File: src/rtl/hp_burst_master.sv
// AXI3 burst master for the Zynq HP ports: one read or write burst (1-16 beats)
// at a time, stream-side data ports and one status record per command.
module hp_burst_master #(
    parameter int DATA_WIDTH = 32,
    parameter int STRB_WIDTH = DATA_WIDTH / 8,
    parameter bit CHECK_4K   = 1'b1
) (
    input  logic                  i_clock,
    input  logic                  i_reset_n,
    // command
    input  logic                  i_cmd_valid,
    output logic                  o_cmd_ready,
    input  logic                  i_cmd_write,
    input  logic [31:0]           i_cmd_addr,
    input  logic [3:0]            i_cmd_len,
    input  logic [5:0]            i_cmd_id,
    input  logic [3:0]            i_cfg_cache,
    input  logic [2:0]            i_cfg_prot,
    // write-data stream
    input  logic                  i_wr_valid,
    output logic                  o_wr_ready,
    input  logic [DATA_WIDTH-1:0] i_wr_data,
    // read-data stream
    output logic                  o_rd_valid,
    input  logic                  i_rd_ready,
    output logic [DATA_WIDTH-1:0] o_rd_data,
    output logic                  o_rd_last,
    // status stream
    output logic                  o_st_valid,
    input  logic                  i_st_ready,
    output logic                  o_st_write,
    output logic [5:0]            o_st_id,
    output logic [1:0]            o_st_resp,
    output logic [1:0]            o_st_err,
    // AXI3 read address
    output logic [31:0]           o_araddr,
    output logic [3:0]            o_arlen,
    output logic [2:0]            o_arsize,
    output logic [1:0]            o_arburst,
    output logic [1:0]            o_arlock,
    output logic [3:0]            o_arcache,
    output logic [2:0]            o_arprot,
    output logic [3:0]            o_arqos,
    output logic [5:0]            o_arid,
    output logic                  o_arvalid,
    input  logic                  i_arready,
    // AXI3 write address
    output logic [31:0]           o_awaddr,
    output logic [3:0]            o_awlen,
    output logic [2:0]            o_awsize,
    output logic [1:0]            o_awburst,
    output logic [1:0]            o_awlock,
    output logic [3:0]            o_awcache,
    output logic [2:0]            o_awprot,
    output logic [3:0]            o_awqos,
    output logic [5:0]            o_awid,
    output logic                  o_awvalid,
    input  logic                  i_awready,
    // AXI3 write data
    output logic [5:0]            o_wid,
    output logic [DATA_WIDTH-1:0] o_wdata,
    output logic [STRB_WIDTH-1:0] o_wstrb,
    output logic                  o_wlast,
    output logic                  o_wvalid,
    input  logic                  i_wready,
    // AXI3 write response
    input  logic [5:0]            i_bid,
    input  logic [1:0]            i_bresp,
    input  logic                  i_bvalid,
    output logic                  o_bready,
    // AXI3 read data
    input  logic [5:0]            i_rid,
    input  logic [DATA_WIDTH-1:0] i_rdata,
    input  logic [1:0]            i_rresp,
    input  logic                  i_rlast,
    input  logic                  i_rvalid,
    output logic                  o_rready
);

    // state   | meaning
    // IDLE    | cmd_ready high, waiting for a command
    // ADDR    | ar/awvalid held until the slave accepts the address
    // WDATA   | write beats passed through from the wr stream
    // WRESP   | bready high, waiting for the write response
    // RDATA   | read beats passed through to the rd stream
    // STATUS  | completion record held until st_ready
    typedef enum logic [2:0] {
        S_IDLE,
        S_ADDR,
        S_WDATA,
        S_WRESP,
        S_RDATA,
        S_STATUS
    } state_t;

    localparam int SIZE = $clog2(STRB_WIDTH);

    state_t      r_state;
    logic        r_cmd_ready;
    logic        r_awvalid;
    logic        r_arvalid;
    logic        r_bready;
    logic        r_st_valid;
    logic        r_write;
    logic [31:0] r_addr;
    logic [3:0]  r_len;
    logic [5:0]  r_id;
    logic [3:0]  r_cnt;
    logic [1:0]  r_resp;
    logic [1:0]  r_err;

    logic [31:0] w_cmd_addr;
    logic [12:0] w_span;
    logic [12:0] w_end;
    logic        w_cross;
    logic        w_at_len;
    logic        w_in_wdata;
    logic        w_in_rdata;
    logic        w_unused;

    assign w_cmd_addr = {i_cmd_addr[31:SIZE], {SIZE{1'b0}}};
    assign w_span     = (13'(i_cmd_len) + 13'd1) << SIZE;
    assign w_end      = {1'b0, w_cmd_addr[11:0]} + w_span;
    assign w_cross    = CHECK_4K && (w_end > 13'd4096);
    assign w_at_len   = (r_cnt == r_len);
    assign w_in_wdata = (r_state == S_WDATA);
    assign w_in_rdata = (r_state == S_RDATA);
    assign w_unused   = &{1'b0, i_rid, i_cmd_addr[SIZE-1:0]};

    always_ff @(posedge i_clock or negedge i_reset_n) begin
        if (!i_reset_n) begin
            r_state     <= S_IDLE;
            r_cmd_ready <= 1'b0;
            r_awvalid   <= 1'b0;
            r_arvalid   <= 1'b0;
            r_bready    <= 1'b0;
            r_st_valid  <= 1'b0;
            r_write     <= 1'b0;
            r_addr      <= '0;
            r_len       <= '0;
            r_id        <= '0;
            r_cnt       <= '0;
            r_resp      <= '0;
            r_err       <= '0;
        end else begin
            unique case (r_state)
                S_IDLE: begin
                    if (r_cmd_ready && i_cmd_valid) begin
                        r_cmd_ready <= 1'b0;
                        r_write     <= i_cmd_write;
                        r_addr      <= w_cmd_addr;
                        r_len       <= i_cmd_len;
                        r_id        <= i_cmd_id;
                        r_cnt       <= '0;
                        // a 4 KB crossing is reported without touching the bus
                        if (w_cross) begin
                            r_resp     <= 2'b10;
                            r_err      <= 2'b10;
                            r_st_valid <= 1'b1;
                            r_state    <= S_STATUS;
                        end else begin
                            r_resp    <= 2'b00;
                            r_err     <= 2'b00;
                            r_awvalid <= i_cmd_write;
                            r_arvalid <= !i_cmd_write;
                            r_state   <= S_ADDR;
                        end
                    end else begin
                        r_cmd_ready <= 1'b1;
                    end
                end
                S_ADDR: begin
                    if (r_awvalid && i_awready) begin
                        r_awvalid <= 1'b0;
                        r_state   <= S_WDATA;
                    end else if (r_arvalid && i_arready) begin
                        r_arvalid <= 1'b0;
                        r_state   <= S_RDATA;
                    end
                end
                S_WDATA: begin
                    if (i_wr_valid && i_wready) begin
                        if (w_at_len) begin
                            r_cnt    <= '0;
                            r_bready <= 1'b1;
                            r_state  <= S_WRESP;
                        end else begin
                            r_cnt <= r_cnt + 4'd1;
                        end
                    end
                end
                S_WRESP: begin
                    if (i_bvalid) begin
                        r_resp <= i_bresp;
                        if (i_bid != r_id)
                            r_err[0] <= 1'b1;
                        r_bready   <= 1'b0;
                        r_st_valid <= 1'b1;
                        r_state    <= S_STATUS;
                    end
                end
                S_RDATA: begin
                    if (i_rvalid && i_rd_ready) begin
                        if (i_rresp > r_resp)
                            r_resp <= i_rresp;
                        // the beat count, not rlast, decides where the burst ends
                        if (i_rlast != w_at_len)
                            r_err[0] <= 1'b1;
                        if (w_at_len) begin
                            r_cnt      <= '0;
                            r_st_valid <= 1'b1;
                            r_state    <= S_STATUS;
                        end else begin
                            r_cnt <= r_cnt + 4'd1;
                        end
                    end
                end
                S_STATUS: begin
                    if (i_st_ready) begin
                        r_st_valid <= 1'b0;
                        r_state    <= S_IDLE;
                    end
                end
                default: r_state <= S_IDLE;
            endcase
        end
    end

    assign o_cmd_ready = r_cmd_ready;

    assign o_araddr  = r_addr;
    assign o_arlen   = r_len;
    assign o_arsize  = 3'(SIZE);
    assign o_arburst = 2'b01;
    assign o_arlock  = 2'b00;
    assign o_arcache = i_cfg_cache;
    assign o_arprot  = i_cfg_prot;
    assign o_arqos   = 4'b0000;
    assign o_arid    = r_id;
    assign o_arvalid = r_arvalid;

    assign o_awaddr  = r_addr;
    assign o_awlen   = r_len;
    assign o_awsize  = 3'(SIZE);
    assign o_awburst = 2'b01;
    assign o_awlock  = 2'b00;
    assign o_awcache = i_cfg_cache;
    assign o_awprot  = i_cfg_prot;
    assign o_awqos   = 4'b0000;
    assign o_awid    = r_id;
    assign o_awvalid = r_awvalid;

    assign o_wid      = r_id;
    assign o_wdata    = w_in_wdata ? i_wr_data : '0;
    assign o_wstrb    = '1;
    assign o_wlast    = w_in_wdata && w_at_len;
    assign o_wvalid   = w_in_wdata && i_wr_valid;
    assign o_wr_ready = w_in_wdata && i_wready;

    assign o_bready = r_bready;

    assign o_rd_valid = w_in_rdata && i_rvalid;
    assign o_rd_data  = w_in_rdata ? i_rdata : '0;
    assign o_rd_last  = w_in_rdata && w_at_len;
    assign o_rready   = w_in_rdata && i_rd_ready;

    assign o_st_valid = r_st_valid;
    assign o_st_write = r_write;
    assign o_st_id    = r_id;
    assign o_st_resp  = r_resp;
    assign o_st_err   = r_err;

endmodule

File: config.mk
export PLATFORM = ihp-sg13g2
export DESIGN_NAME = hp_burst_master
export DESIGN_NICKNAME = d
export VERILOG_FILES = /design/src/rtl/hp_burst_master.sv
export SDC_FILE = /design/constraint.sdc
export NUM_CORES = 1
export LEC_CHECK = 0
export BUFFER_PORTS_ARGS = -buffer_cell sg13g2_buf_2
export CAP_MARGIN = 20
export CORE_MARGIN = 25
export CORE_UTILIZATION = 37
export CTS_CLUSTER_SIZE = 6
export DETAILED_ROUTE_END_ITERATION = 7
export GPL_TIMING_DRIVEN = 1
export PLACE_DENSITY_LB_ADDON = 0.12
export SLEW_MARGIN = 15
export SYNTH_ARGS = -nofsm -noshare
export SYNTH_HDL_FRONTEND = slang
export SYNTH_SLANG_ARGS = --single-unit
File: constraint.sdc
create_clock -name i_clock -period 2.55 [get_ports i_clock]
set_input_delay 0 -clock i_clock [delete_from_list [all_inputs] [get_ports i_clock]]
set_output_delay 0 -clock i_clock [all_outputs]
set_load 0.1 [all_outputs]
==> impl_results.html, run 1 <==
<table>
<tr><th>Metric</th><th>Value</th></tr>
<tr><th colspan="2">Synthesis</th></tr>
<tr><td>Post-synthesis sequential element count</td><td>57</td></tr>
<tr><td>Post-synthesis area per instance</td><td>14.7 µm²</td></tr>
<tr><td>Area fraction of the dominant cell type after synthesis</td><td>42.0%</td></tr>
<tr><td>Top area cells in the synthesized netlist</td><td>dfrbpq_1 (42%), buf_1 (11%), and2_1 (10%)</td></tr>
<tr><td>Post-Syn Area</td><td>0.00664 mm²</td></tr>
<tr><td>Count of different cell masters after synthesis</td><td>36</td></tr>
<tr><td>Synth Warn #</td><td>1</td></tr>
<tr><td>Gate Count Post-Synth</td><td>451</td></tr>
<tr><td>Dominant cell type by area after synthesis</td><td>dfrbpq_1</td></tr>
<tr><td>Proportion of synthesized chip area in sequential cells</td><td>42.0%</td></tr>
<tr><th colspan="2">Global route</th></tr>
<tr><td>Aggregate global-route resource usage</td><td>8.82%</td></tr>
<tr><td>Remaining global-route overflow</td><td>0</td></tr>
<tr><td>Antenna violations before repair</td><td>0</td></tr>
<tr><td>Global-route wire length before repair</td><td>32.3 mm</td></tr>
<tr><td>Pin count of the biggest net entering global routing</td><td>17</td></tr>
<tr><td>Number of global-route vias before repair</td><td>4163</td></tr>
<tr><th colspan="2">Floorplan</th></tr>
<tr><td>Starting utilization of the core area</td><td>37.6%</td></tr>
<tr><td>Die width</td><td>184 µm</td></tr>
<tr><td>Core region area</td><td>0.0177 mm²</td></tr>
<tr><td>Taps Inserted</td><td>0</td></tr>
<tr><td>Top-level I/O count</td><td>358</td></tr>
<tr><td>Die area</td><td>0.0339 mm²</td></tr>
<tr><td>Number of placement rows</td><td>35</td></tr>
<tr><td>Die height</td><td>184 µm</td></tr>
<tr><th colspan="2">Worst setup path</th></tr>
<tr><td>Worst reg-to-reg setup slack</td><td>0.80 ns</td></tr>
<tr><td>CP Data Arrival Time</td><td>1.91 ns</td></tr>
<tr><td>WS Path Type</td><td>register to output pin</td></tr>
<tr><td>Type of origin of the critical path</td><td>register</td></tr>
<tr><td>Worst-path cell chain</td><td>buf_1, nor2_1, and2_1, buf_1, buf_1, buf_1, and2_1, buf_2</td></tr>
<tr><td>Most used cell along the critical path</td><td>buf_1</td></tr>
<tr><td>Sort of element at the end of the critical path</td><td>output pin</td></tr>
<tr><td>Cell with the biggest individual delay on the critical path</td><td>buf_2</td></tr>
<tr><td>Worst Path Required</td><td>2.55 ns</td></tr>
<tr><td>RR Startpoint</td><td>r_state[0]</td></tr>
<tr><td>Largest stage delay, worst path</td><td>0.22 ns</td></tr>
<tr><td>Worst flop-to-flop path endpoint</td><td>o_st_resp[0]</td></tr>
<tr><td>Crit path max fanout</td><td>8</td></tr>
<tr><td>Worst r2r path cells</td><td>7</td></tr>
<tr><th colspan="2">Run status</th></tr>
<tr><td>Failing checks</td><td>max-fanout violations</td></tr>
<tr><td>Run status</td><td>finished, violations left</td></tr>
<tr><th colspan="2">Hold path</th></tr>
<tr><td>Hold Startpoint</td><td>i_cfg_prot[2]</td></tr>
<tr><td>Min-delay worst type</td><td>input pin to output pin</td></tr>
<tr><td>End point of the worst hold path</td><td>o_awprot[2]</td></tr>
<tr><td>Hold Path Stages</td><td>0</td></tr>
<tr><th colspan="2">STA</th></tr>
<tr><td>Final setup viols</td><td>0</td></tr>
<tr><td>Achievable frequency</td><td>525 MHz</td></tr>
<tr><td>Minimum clock period</td><td>1.91 ns</td></tr>
<tr><td>Number of hold violations in the final report</td><td>0</td></tr>
<tr><td>RSZ-0062 raised after global routing</td><td>false</td></tr>
<tr><td>Post-route worst hold slack</td><td>0.000120 ns</td></tr>
<tr><td>Setup total negative slack</td><td>0 ns</td></tr>
<tr><td>Relative slew slack</td><td>83.4%</td></tr>
<tr><td>Share of the cycle needed by the critical path after routing</td><td>74.7%</td></tr>
<tr><td>Pins over their fanout limit</td><td>1</td></tr>
<tr><td>Worst slew pin tran</td><td>0.417 ns</td></tr>
<tr><td>Slew Limit Fails</td><td>0</td></tr>
<tr><td>Clock Skew</td><td>0.00546 ns</td></tr>
<tr><th colspan="2">Drt</th></tr>
<tr><td>First-pass DRT Iterations</td><td>4</td></tr>
<tr><td>Number of design rule violations left after detail routing</td><td>0</td></tr>
<tr><td>Total number of vias</td><td>3889</td></tr>
<tr><td>Vias per cell</td><td>5.06</td></tr>
<tr><td>Initial drt markers</td><td>182</td></tr>
<tr><td>Routed wirelength normalized by instance count</td><td>30.5 µm</td></tr>
<tr><td>Wire length after detailed routing</td><td>23.4 mm</td></tr>
<tr><td>Number of nets with antenna violations after detailed routing</td><td>0</td></tr>
<tr><th colspan="2">Final layout</th></tr>
<tr><td>Number of nets in the layout</td><td>905</td></tr>
<tr><td>Commonest non-fill, non-tap cell in the layout</td><td>buf_2</td></tr>
<tr><td>Layout-stage area growth over the synthesis result</td><td>52.8%</td></tr>
<tr><td>Fraction of layout cells with a size suffix above 1</td><td>42.1%</td></tr>
<tr><td>Most frequent cells in the layout</td><td>buf_2 (298), and2_1 (74), dfrbpq_1 (57), dlygate4sd3_1 (52), mux2_1 (36)</td></tr>
<tr><td>Diodes inserted</td><td>0</td></tr>
<tr><td>Post-layout utilization of the core</td><td>57.5%</td></tr>
<tr><th colspan="2">Clocking</th></tr>
<tr><td>CTS tree</td><td>done</td></tr>
<tr><td>Clock latency on the worst-skew pair</td><td>0.33 ns</td></tr>
<tr><td>CTS clock-pin slew for the worst setup and hold paths</td><td>0.03 ns</td></tr>
<tr><td>Hold-fix buffers, CTS</td><td>51</td></tr>
<tr><td>Number of clock sinks</td><td>57</td></tr>
<tr><td>Number of buffers on the longest clock path</td><td>2</td></tr>
<tr><td>Number of buffers added by the clock tree synthesis step</td><td>17</td></tr>
<tr><td>CTS H-tree lvls</td><td>4</td></tr>
<tr><td>Post-cts repair resize count</td><td>0</td></tr>
<tr><td>Clk root buf</td><td>buf_4</td></tr>
<tr><td>Number of buffers inserted to repair setup after CTS</td><td>0</td></tr>
<tr><th colspan="2">Run</th></tr>
<tr><td>Max-capacitance violation count</td><td>0</td></tr>
<tr><th colspan="2">Placement</th></tr>
<tr><td>Routability congestion estimate from global placement</td><td>0.665</td></tr>
<tr><td>Detail Placement HPWL</td><td>19.6 mm</td></tr>
<tr><td>IO buf count</td><td>298</td></tr>
<tr><th colspan="2">Pwr</th></tr>
<tr><td>Power density over the cells</td><td>792 mW/mm²</td></tr>
<tr><td>LEAKAGE</td><td>0.556 µW</td></tr>
<tr><td>Max VDD drop</td><td>13.1 mV</td></tr>
<tr><td>Final total power</td><td>8030 µW</td></tr>
</table>
per-stage QoR:
stage               std cells  instance area, µm²  setup slack (ns)
global placement          692                8870              1.03
CTS                       767               10100             0.628
global route              768               10100             0.493
detailed placement        692                8870             0.962
floorplan                 479                6850             0.425
finish                    768               10100             0.644
critical path: cells and delay by family, from the launching register on:
kind / cells / cell delay [ns]
and+or+nand+nor: 3 / 0.48
DFF: 1 / 0.21
buffers and inverters: 5 / 0.89
state kept, by name (all words and copies together) (netlist names), 2 cells and up:
signal     flops
o_arlen        4
o_araddr      30
r_state        3
o_st_resp      2
o_arid         6
o_st_err       2
r_cnt          4
layer usage:
| metal | track usage (%) | wire [µm] | vias to the layer above |
|---|---|---|---|
| Metal5 | 0 | 0 | - |
| Metal4 | 0.106 | 131 | 0 |
| Metal3 | 15.2 | 11700 | 36 |
| Metal2 | 20.5 | 11600 | 1801 |
| Metal1 | - | - | 2052 |
power by group:
part           internal [µW]  switching (µW)  total [µW]
sequential              1800             238        2030
clock                    480             274         754
combinational           1080            4170        5250
total                   3350            4680        8030
worst max-delay path by stage:
stage | startpoint | endpoint | slack, ns | depth (start not counted)
floorplan | o_arlen[1] | o_rd_last | 0.43 | 4
global placement | r_state[1] | o_rd_data[5] | 1.03 | 8
detailed placement | r_cnt[0] | r_state[2] | 0.96 | 7
CTS | r_state[1] | o_rd_data[10] | 0.63 | 8
global route | r_state[1] | o_rd_data[2] | 0.49 | 8
finish | r_state[1] | o_rd_data[6] | 0.64 | 8
cell families after synthesis:
logic type,synth area share [%]
DFF,42.0
xor gates and xnor gates,2.62
muxes,9.83
and+or+nand+nor,21.3
other,0.219
buffers and inverters,14.5
AOI/OAI and AO/OA,9.50
cell usage after synthesis (all sizes together):
library cell,count
a21o,5
nand3b,3
xnor2,7
nor4,6
and2,74
mux2,36
nand3,6
a21oi,16
buf,115
nor2b,2
and4,1
nand2,24
a22oi,7
and3,2
tiehi,1
or4,1
nor2,19
dfrbpq,57
nand2b,2
xor2,5
inv,12
nand4,5
o21ai,30
a221oi,5
tielo,1
or2,2
nor3,7
area by class of cell:
class	instances	area (µm²)
Sequential cell	57	2790
Tie cell	30	218
Clock buffer	17	392
Inverter	12	67.1
Fill cell	952	7510
Multi-Input combinational cell	265	2870
Clock inverter	7	38.1
Timing Repair Buffer	380	3770
No activity file was read; power rests on OpenSTA's default activity.
==> inputs of run 2 (changes only) <==
- clock period: 2.55 -> 1.89 ns (I/O delays scaled with it)
==> run 2 against run 1 <==
Against the previous run: the flow still finishes with violations (max-fanout violations); power up 36%; clock skew down 0.0016 ns; sequential power up 36%; clock power up 33%; non-clock buffer count up 11; global-route usage up 0.20 points; cell count up 1.4%; largest cell class unchanged.
==> impl_results.html, run 2 (synthesis gave the netlist of run 1 again) <==
<table>
<tr><th>Metric</th><th>Value</th></tr>
<tr><th colspan="2">Worst setup path</th></tr>
<tr><td>Sort of element at the end of the critical path</td><td>register (was output pin)</td></tr>
<tr><td>Largest stage delay, worst path</td><td>0.41 ns (was 0.22 ns)</td></tr>
<tr><td>Buffering stage count on the worst path with inverters included</td><td>2 (was 5)</td></tr>
<tr><td>Most used cell along the critical path</td><td>a22oi_1 (was buf_1)</td></tr>
<tr><td>Crit path max fanout</td><td>8 (unchanged)</td></tr>
<tr><td>CP Data Arrival Time</td><td>1.87 ns (was 1.91 ns)</td></tr>
<tr><td>Worst-path cell chain</td><td>buf_1, nand3_1, o21ai_1, a22oi_1, nand2b_1, a221oi_1, dlygate4sd3_1, a22oi_1 (was buf_1, nor2_1, and2_1, buf_1, buf_1, buf_1, and2_1, buf_2)</td></tr>
<tr><td>Worst Path Required</td><td>2.09 ns (was 2.55 ns)</td></tr>
<tr><td>Cell with the biggest individual delay on the critical path</td><td>dlygate4sd3_1 (was buf_2)</td></tr>
<tr><td>Type of origin of the critical path</td><td>register (unchanged)</td></tr>
<tr><td>Cell family with the largest share of critical-path delay</td><td>buffers and inverters (unchanged)</td></tr>
<tr><td>WS Path Type</td><td>register to register (was register to output pin)</td></tr>
<tr><th colspan="2">Clocking</th></tr>
<tr><td>Post-cts repair resize count</td><td>0 (unchanged)</td></tr>
<tr><td>CTS clock-pin slew for the worst setup and hold paths</td><td>0.03 ns (about the same)</td></tr>
<tr><td>Number of clock sinks</td><td>57 (unchanged)</td></tr>
<tr><td>CTS H-tree lvls</td><td>4 (unchanged)</td></tr>
<tr><td>CTS tree</td><td>done (unchanged)</td></tr>
<tr><td>Number of buffers on the longest clock path</td><td>2 (unchanged)</td></tr>
<tr><td>Clk root buf</td><td>buf_4 (unchanged)</td></tr>
<tr><td>Number of buffers added by the clock tree synthesis step</td><td>17 (unchanged)</td></tr>
<tr><td>Clock latency on the worst-skew pair</td><td>0.33 ns (about the same)</td></tr>
<tr><th colspan="2">Floorplan</th></tr>
<tr><td>Die width</td><td>184 µm (unchanged)</td></tr>
<tr><td>Starting utilization of the core area</td><td>37.6% (unchanged)</td></tr>
<tr><td>Taps Inserted</td><td>0 (unchanged)</td></tr>
<tr><td>Die height</td><td>184 µm (unchanged)</td></tr>
<tr><td>Core region area</td><td>0.0177 mm² (unchanged)</td></tr>
<tr><td>Top-level I/O count</td><td>358 (unchanged)</td></tr>
<tr><td>Die area</td><td>0.0339 mm² (unchanged)</td></tr>
<tr><td>Number of placement rows</td><td>35 (unchanged)</td></tr>
<tr><th colspan="2">Global route</th></tr>
<tr><td>Number of global-route vias before repair</td><td>4118 (was 4163)</td></tr>
<tr><td>Antenna violations before repair</td><td>0 (unchanged)</td></tr>
<tr><td>Remaining global-route overflow</td><td>0 (unchanged)</td></tr>
<tr><td>Global-route wire length before repair</td><td>33.1 mm (was 32.3 mm)</td></tr>
<tr><td>Aggregate global-route resource usage</td><td>9.02% (was 8.82%)</td></tr>
<tr><td>Pin count of the biggest net entering global routing</td><td>17 (unchanged)</td></tr>
<tr><th colspan="2">Final layout</th></tr>
<tr><td>Max FFs per register</td><td>30 (unchanged)</td></tr>
<tr><td>Diodes inserted</td><td>0 (unchanged)</td></tr>
<tr><td>Commonest non-fill, non-tap cell in the layout</td><td>buf_2 (unchanged)</td></tr>
<tr><td>Most frequent cells in the layout</td><td>buf_2 (300), and2_1 (74), dfrbpq_1 (57), dlygate4sd3_1 (52), buf_1 (39) (was buf_2 (298), and2_1 (74), dfrbpq_1 (57), dlygate4sd3_1 (52), mux2_1 (36))</td></tr>
<tr><td>Layout-stage area growth over the synthesis result</td><td>54.0% (was 52.8%)</td></tr>
<tr><td>Post-layout utilization of the core</td><td>58.0% (was 57.5%)</td></tr>
<tr><td>Number of nets in the layout</td><td>916 (was 905)</td></tr>
<tr><td>Area of all placed cells without fillers</td><td>0.0102 mm² (was 0.0101 mm²)</td></tr>
<tr><td>Fill cell count</td><td>950 (was 952)</td></tr>
<tr><td>Fraction of layout cells with a size suffix above 1</td><td>41.7% (was 42.1%)</td></tr>
<tr><th colspan="2">Run status</th></tr>
<tr><td>Failing checks</td><td>max-fanout violations (unchanged)</td></tr>
<tr><td>Run status</td><td>finished, violations left (unchanged)</td></tr>
<tr><th colspan="2">Drt</th></tr>
<tr><td>Metal2 Routed Length</td><td>11.7 mm (was 11.6 mm)</td></tr>
<tr><td>Initial drt markers</td><td>149 (was 182)</td></tr>
<tr><td>Wire length on Metal3</td><td>11.7 mm (about the same)</td></tr>
<tr><td>Wire length after detailed routing</td><td>23.8 mm (was 23.4 mm)</td></tr>
<tr><td>Routed length on Metal4</td><td>356 µm (was 131 µm)</td></tr>
<tr><td>Routed wirelength normalized by instance count</td><td>30.6 µm (was 30.5 µm)</td></tr>
<tr><td>Total number of vias</td><td>3980 (was 3889)</td></tr>
<tr><td>Number of nets with antenna violations after detailed routing</td><td>0 (unchanged)</td></tr>
<tr><td>Number of design rule violations left after detail routing</td><td>0 (unchanged)</td></tr>
<tr><td>Vias per cell</td><td>5.11 (was 5.06)</td></tr>
<tr><td>First-pass DRT Iterations</td><td>4 (unchanged)</td></tr>
<tr><th colspan="2">STA</th></tr>
<tr><td>Pins over their fanout limit</td><td>1 (unchanged)</td></tr>
<tr><td>Achievable frequency</td><td>601 MHz</td></tr>
<tr><td>Final worst-path setup slack</td><td>0.227 ns (was 0.644 ns)</td></tr>
<tr><td>Relative slew slack</td><td>88.2% (was 83.4%)</td></tr>
<tr><td>Clock Skew</td><td>0.00384 ns (was 0.00546 ns)</td></tr>
<tr><td>Worst slew pin tran</td><td>0.296 ns (was 0.417 ns)</td></tr>
<tr><td>Final setup viols</td><td>0 (unchanged)</td></tr>
<tr><td>Number of hold violations in the final report</td><td>0 (unchanged)</td></tr>
<tr><td>Slew Limit Fails</td><td>0 (unchanged)</td></tr>
<tr><td>RSZ-0062 raised after global routing</td><td>false (unchanged)</td></tr>
<tr><td>Share of the cycle needed by the critical path after routing</td><td>88.0%</td></tr>
<tr><td>Minimum clock period</td><td>1.66 ns</td></tr>
<tr><th colspan="2">Placement</th></tr>
<tr><td>IO buf count</td><td>298 (unchanged)</td></tr>
<tr><td>Post-placement worst setup slack</td><td>0.525 ns (was 0.962 ns)</td></tr>
<tr><td>Detail Placement HPWL</td><td>19.7 mm (was 19.6 mm)</td></tr>
<tr><td>Cell area reported after detailed placement</td><td>0.00893 mm² (was 0.00887 mm²)</td></tr>
<tr><td>Routability congestion estimate from global placement</td><td>0.659 (was 0.665)</td></tr>
<tr><th colspan="2">Pwr</th></tr>
<tr><td>Max VDD drop</td><td>19.1 mV (was 13.1 mV)</td></tr>
<tr><td>Power density over the cells</td><td>1060 mW/mm² (was 792 mW/mm²)</td></tr>
<tr><td>LEAKAGE</td><td>0.551 µW (was 0.556 µW)</td></tr>
<tr><td>Final total power</td><td>10900 µW (was 8030 µW)</td></tr>
<tr><th colspan="2">Hold path</th></tr>
<tr><td>Min-delay worst type</td><td>input pin to output pin (unchanged)</td></tr>
<tr><th colspan="2">Run</th></tr>
<tr><td>Max-capacitance violation count</td><td>0 (unchanged)</td></tr>
</table>
run 2: path summary, 6_finish.rpt:
| check | from | end | slack, ns | cells past startpoint |
|---|---|---|---|---|
| worst max-delay path | r_state[2] | o_st_resp[1] | 0.23 | 8 |
| worst min-delay path | i_cfg_prot[2] | o_awprot[2] | 0.0001 | 0 |
| worst max register to register | r_state[2] | o_st_resp[1] | 0.23 | 8 |
| worst min register to register | o_st_err[1] | o_st_err[1] | 0.29 | 2 |
| max in group asynchronous | i_reset_n | o_araddr[9] | 1.07 | 5 |
| min in group asynchronous | i_reset_n | o_araddr[17] | 0.28 | 2 |
run 2: through the flow:
step,TNS [ns],hold slack [ns],std cells
finish,0,0.000120,779
global route,0,0.000995,779
CTS,0,0.000537,776
detailed placement,0,0.000537,700
global placement,0,0.000537,700
floorplan,-0.470,0.0722,479
run 2: cell type report:
type                            count  area (µm²)  share of cell area, %
Clock buffer                       17         392                   3.83
Clock inverter                      7        38.1                  0.372
Inverter                           12        67.1                  0.656
Multi-Input combinational cell    265        2870                   28.1
Sequential cell                    57        2790                   27.3
Tie cell                           30         218                   2.13
Timing Repair Buffer              391        3850                   37.7
run 2: routing by layer:
layer / part of all wire [%] / vias up / GRT usage, %
Metal1: - / 2074 / -
Metal4: 1.5 / 0 / 0.0399
Metal2: 49 / 1855 / 21.2
Metal3: 49 / 51 / 15.4
Metal5: 0 / - / 0
run 2: power by group:
| part | switching [µW] | total, µW | internal, µW |
|---|---|---|---|
| Sequential | 333 | 2760 | 2420 |
| Clock | 357 | 1000 | 647 |
| Combinational | 5640 | 7130 | 1490 |
| Total | 6330 | 10900 | 4560 |
run 2: repair_timing:
item                                   CTS  global route
setup buffers                            0             3
hold buffers                            52             0
endpoints found under the hold margin   52             0
setup endpoints to repair                0             2
==> inputs of run 3 (changes only) <==
- CTS_BUF_LIST: default -> sg13g2_buf_8
==> run 3 against run 2 <==
Against the previous run: clock-buffer cell count unchanged; sequential share of layout area up 0.71 points; via count down 2.4%; critical path type is now register to output pin; clock skew about the same; register-to-register slack better by 0.28 ns; the flow still finishes with violations (max-fanout violations); hold slack unchanged; final area down 2.5%; sequential power about the same; die area unchanged; cell count down 2.3%; wire length down 1.4%.
==> impl_results.html, run 3 (synthesis gave the netlist of run 1 again) <==
<table>
<tr><th>Metric</th><th>Value</th></tr>
<tr><th colspan="2">Run status</th></tr>
<tr><td>Run status</td><td>finished, violations left (unchanged)</td></tr>
<tr><td>Failing checks</td><td>max-fanout violations (unchanged)</td></tr>
<tr><th colspan="2">Drt</th></tr>
<tr><td>Initial drt markers</td><td>176 (was 149)</td></tr>
<tr><td>Number of design rule violations left after detail routing</td><td>0 (unchanged)</td></tr>
<tr><td>Total number of vias</td><td>3885 (was 3980)</td></tr>
<tr><td>First-pass DRT Iterations</td><td>4 (unchanged)</td></tr>
<tr><td>Wire length after detailed routing</td><td>23.5 mm (was 23.8 mm)</td></tr>
<tr><td>Routed wirelength normalized by instance count</td><td>30.9 µm (was 30.6 µm)</td></tr>
<tr><td>Number of nets with antenna violations after detailed routing</td><td>0 (unchanged)</td></tr>
<tr><td>Vias per cell</td><td>5.11 (about the same)</td></tr>
<tr><th colspan="2">Pwr</th></tr>
<tr><td>Net switching power</td><td>6300 µW (was 6330 µW)</td></tr>
<tr><td>Power density over the cells</td><td>1080 mW/mm² (was 1060 mW/mm²)</td></tr>
<tr><td>Comb power frac</td><td>65.1% (was 65.5%)</td></tr>
<tr><td>Cell internal power dissipation</td><td>4520 µW (was 4560 µW)</td></tr>
<tr><td>Max VDD drop</td><td>19.2 mV (was 19.1 mV)</td></tr>
<tr><td>LEAKAGE</td><td>0.562 µW (was 0.551 µW)</td></tr>
<tr><td>Relative contribution of the clock network to total power</td><td>9.4% (was 9.2%)</td></tr>
<tr><td>Power share of the sequential group</td><td>25.5% (was 25.3%)</td></tr>
<tr><td>Switching portion of total power</td><td>58.2% (was 58.1%)</td></tr>
<tr><th colspan="2">Floorplan</th></tr>
<tr><td>Die width</td><td>184 µm (unchanged)</td></tr>
<tr><td>Core region area</td><td>0.0177 mm² (unchanged)</td></tr>
<tr><td>Top-level I/O count</td><td>358 (unchanged)</td></tr>
<tr><td>Die height</td><td>184 µm (unchanged)</td></tr>
<tr><td>Starting utilization of the core area</td><td>37.6% (unchanged)</td></tr>
<tr><td>Taps Inserted</td><td>0 (unchanged)</td></tr>
<tr><td>Die area</td><td>0.0339 mm² (unchanged)</td></tr>
<tr><td>Number of placement rows</td><td>35 (unchanged)</td></tr>
<tr><th colspan="2">Final layout</th></tr>
<tr><td>Most frequent cells in the layout</td><td>buf_2 (300), and2_1 (74), dfrbpq_1 (57), dlygate4sd3_1 (37) (was buf_2 (300), and2_1 (74), dfrbpq_1 (57), dlygate4sd3_1 (52), buf_1 (39))</td></tr>
<tr><td>Max FFs per register</td><td>30 (unchanged)</td></tr>
<tr><td>Commonest non-fill, non-tap cell in the layout</td><td>buf_2 (unchanged)</td></tr>
<tr><td>Layout-stage area growth over the synthesis result</td><td>50.2% (was 54.0%)</td></tr>
<tr><td>Fill cell count</td><td>964 (was 950)</td></tr>
<tr><td>Fraction of layout cells with a size suffix above 1</td><td>42.7% (was 41.7%)</td></tr>
<tr><td>Area of all placed cells without fillers</td><td>0.00997 mm² (was 0.0102 mm²)</td></tr>
<tr><td>Post-layout utilization of the core</td><td>56.5% (was 58.0%)</td></tr>
<tr><td>Diodes inserted</td><td>0 (unchanged)</td></tr>
<tr><td>Number of nets in the layout</td><td>898 (was 916)</td></tr>
<tr><td>Non-Filler Instances</td><td>761 (was 779)</td></tr>
<tr><th colspan="2">Clocking</th></tr>
<tr><td>CTS tree</td><td>done (unchanged)</td></tr>
<tr><td>Number of clock sinks</td><td>57 (unchanged)</td></tr>
<tr><td>Post-cts repair resize count</td><td>0 (unchanged)</td></tr>
<tr><td>CTS H-tree lvls</td><td>4 (unchanged)</td></tr>
<tr><td>Number of buffers on the longest clock path</td><td>2 (unchanged)</td></tr>
<tr><td>CTS clock-pin slew for the worst setup and hold paths</td><td>0.03 ns (about the same)</td></tr>
<tr><td>Number of buffers added by the clock tree synthesis step</td><td>17 (unchanged)</td></tr>
<tr><td>Clk root buf</td><td>buf_8 (was buf_4)</td></tr>
<tr><td>Clock latency on the worst-skew pair</td><td>0.22 ns (was 0.33 ns)</td></tr>
<tr><th colspan="2">Placement</th></tr>
<tr><td>Placed instance count</td><td>700 (unchanged)</td></tr>
<tr><td>Cell area reported after detailed placement</td><td>0.00893 mm² (unchanged)</td></tr>
<tr><td>IO buf count</td><td>298 (unchanged)</td></tr>
<tr><td>Routability congestion estimate from global placement</td><td>0.659 (unchanged)</td></tr>
<tr><td>Detail Placement HPWL</td><td>19.7 mm (unchanged)</td></tr>
<tr><th colspan="2">Worst setup path</th></tr>
<tr><td>Sort of element at the end of the critical path</td><td>output pin (was register)</td></tr>
<tr><td>WS Path Type</td><td>register to output pin (was register to register)</td></tr>
<tr><td>RR Startpoint</td><td>r_state[2] (unchanged)</td></tr>
<tr><td>Cell with the biggest individual delay on the critical path</td><td>dfrbpq_1 (was dlygate4sd3_1)</td></tr>
<tr><td>Launch point of the critical path</td><td>r_state[1] (was r_state[2])</td></tr>
<tr><td>Worst-path cell chain</td><td>inv_1, nor3_2, buf_1, buf_1, and2_1, buf_2 (was buf_1, nand3_1, o21ai_1, a22oi_1, nand2b_1, a221oi_1, dlygate4sd3_1, a22oi_1)</td></tr>
<tr><td>Crit path max fanout</td><td>8 (unchanged)</td></tr>
<tr><td>Most used cell along the critical path</td><td>buf_1 (was a22oi_1)</td></tr>
<tr><td>Cell family with the largest share of critical-path delay</td><td>buffers and inverters (unchanged)</td></tr>
<tr><td>Buffering stage count on the worst path with inverters included</td><td>4 (was 2)</td></tr>
<tr><td>Largest stage delay, worst path</td><td>0.25 ns (was 0.41 ns)</td></tr>
<tr><td>Worst Path Required</td><td>1.89 ns (was 2.09 ns)</td></tr>
<tr><td>CP Data Arrival Time</td><td>1.56 ns (was 1.87 ns)</td></tr>
<tr><td>Type of origin of the critical path</td><td>register (unchanged)</td></tr>
<tr><th colspan="2">STA</th></tr>
<tr><td>Share of the cycle needed by the critical path after routing</td><td>82.6% (was 88.0%)</td></tr>
<tr><td>Slew Limit Fails</td><td>0 (unchanged)</td></tr>
<tr><td>RSZ-0062 raised after global routing</td><td>false (unchanged)</td></tr>
<tr><td>Minimum clock period</td><td>1.56 ns (was 1.66 ns)</td></tr>
<tr><td>Number of hold violations in the final report</td><td>0 (unchanged)</td></tr>
<tr><td>Worst slew pin tran</td><td>0.314 ns (was 0.296 ns)</td></tr>
<tr><td>Final setup viols</td><td>0 (unchanged)</td></tr>
<tr><td>Achievable frequency</td><td>641 MHz (was 601 MHz)</td></tr>
<tr><td>Pins over their fanout limit</td><td>1 (unchanged)</td></tr>
<tr><td>Clock Skew</td><td>0.00399 ns (was 0.00384 ns)</td></tr>
<tr><td>Relative slew slack</td><td>87.5% (was 88.2%)</td></tr>
<tr><th colspan="2">Global route</th></tr>
<tr><td>Antenna violations before repair</td><td>0 (unchanged)</td></tr>
<tr><td>Number of global-route vias before repair</td><td>4038 (was 4118)</td></tr>
<tr><td>Pin count of the biggest net entering global routing</td><td>17 (unchanged)</td></tr>
<tr><td>Aggregate global-route resource usage</td><td>8.89% (was 9.02%)</td></tr>
<tr><td>Remaining global-route overflow</td><td>0 (unchanged)</td></tr>
<tr><td>Global-route wire length before repair</td><td>32.5 mm (was 33.1 mm)</td></tr>
<tr><th colspan="2">Hold path</th></tr>
<tr><td>Hold Startpoint</td><td>i_cfg_prot[2] (unchanged)</td></tr>
<tr><td>Min-delay worst type</td><td>input pin to output pin (unchanged)</td></tr>
<tr><th colspan="2">Run</th></tr>
<tr><td>Max-capacitance violation count</td><td>0 (unchanged)</td></tr>
</table>
==> run 3: cell count changes in the layout (fill, tap and decap cells not counted) <==
cell,delta
buf_1,-3
buf_8,+1
dlygate4sd3_1,-15
buf_4,-1
==> run 3: area by class of cell <==
cell class,instances,area (µm²),share of cell area (%)
clock buffer,17,401,4.02
clock inverter,7,38.1,0.382
inverter,12,67.1,0.673
multi-input combinational,265,2870,28.8
sequential,57,2790,28.0
tie,30,218,2.18
timing repair buffer,373,3590,36.0
==> run 3: power groups by stage <==
stage	sequential (µW)	combinational [µW]	clock [µW]
4_1_cts	2760	7050	1040
6_report	2750	7050	1020
3_3_place_gp	2750	6980	0
2_1_floorplan	4410	4210	0
3_5_place_dp	2770	7000	0
5_1_grt	2820	7290	1100
==> run 3: per-layer routing <==
metal	up-vias	part of all wire [%]	routed length [µm]	GRT usage [%]
Metal4	0	1.3	312	0.146
Metal3	69	50	11700	15.3
Metal5	-	0	0	0
Metal1	2038	-	-	-
Metal2	1778	49	11500	20.7
==> run 3: worst paths after layout <==
kind                           endpoint  slack (ns)  cells past startpoint
max                          o_wdata[6]        0.33                      6
min                         o_awprot[2]      0.0001                      0
max reg2reg                  r_state[2]        0.51                      8
min reg2reg                 o_st_err[1]        0.29                      2
max in group asynchronous   o_araddr[9]        0.97                      5
min in group asynchronous  o_araddr[17]        0.38                      2
==> run 3: metrics by stage <==
step                      hold WS, ns  setup WS (ns)  TNS, ns  total power, µW
final                        0.000120          0.329        0            10800
after global routing         0.000995          0.192        0            11200
after CTS                   0.0000391          0.327        0            10900
after detailed placement     0.000537          0.525        0             9760
after global placement       0.000537          0.550        0             9730
after floorplan                0.0722         -0.235   -0.470             8620
==> run 3: repair_timing <==
action | in CTS | in global routing
setup buffers | 0 | 0
endpoints found under the hold margin | 34 | 5
hold buffers | 34 | 3
endpoints found under the setup margin | 0 | 0
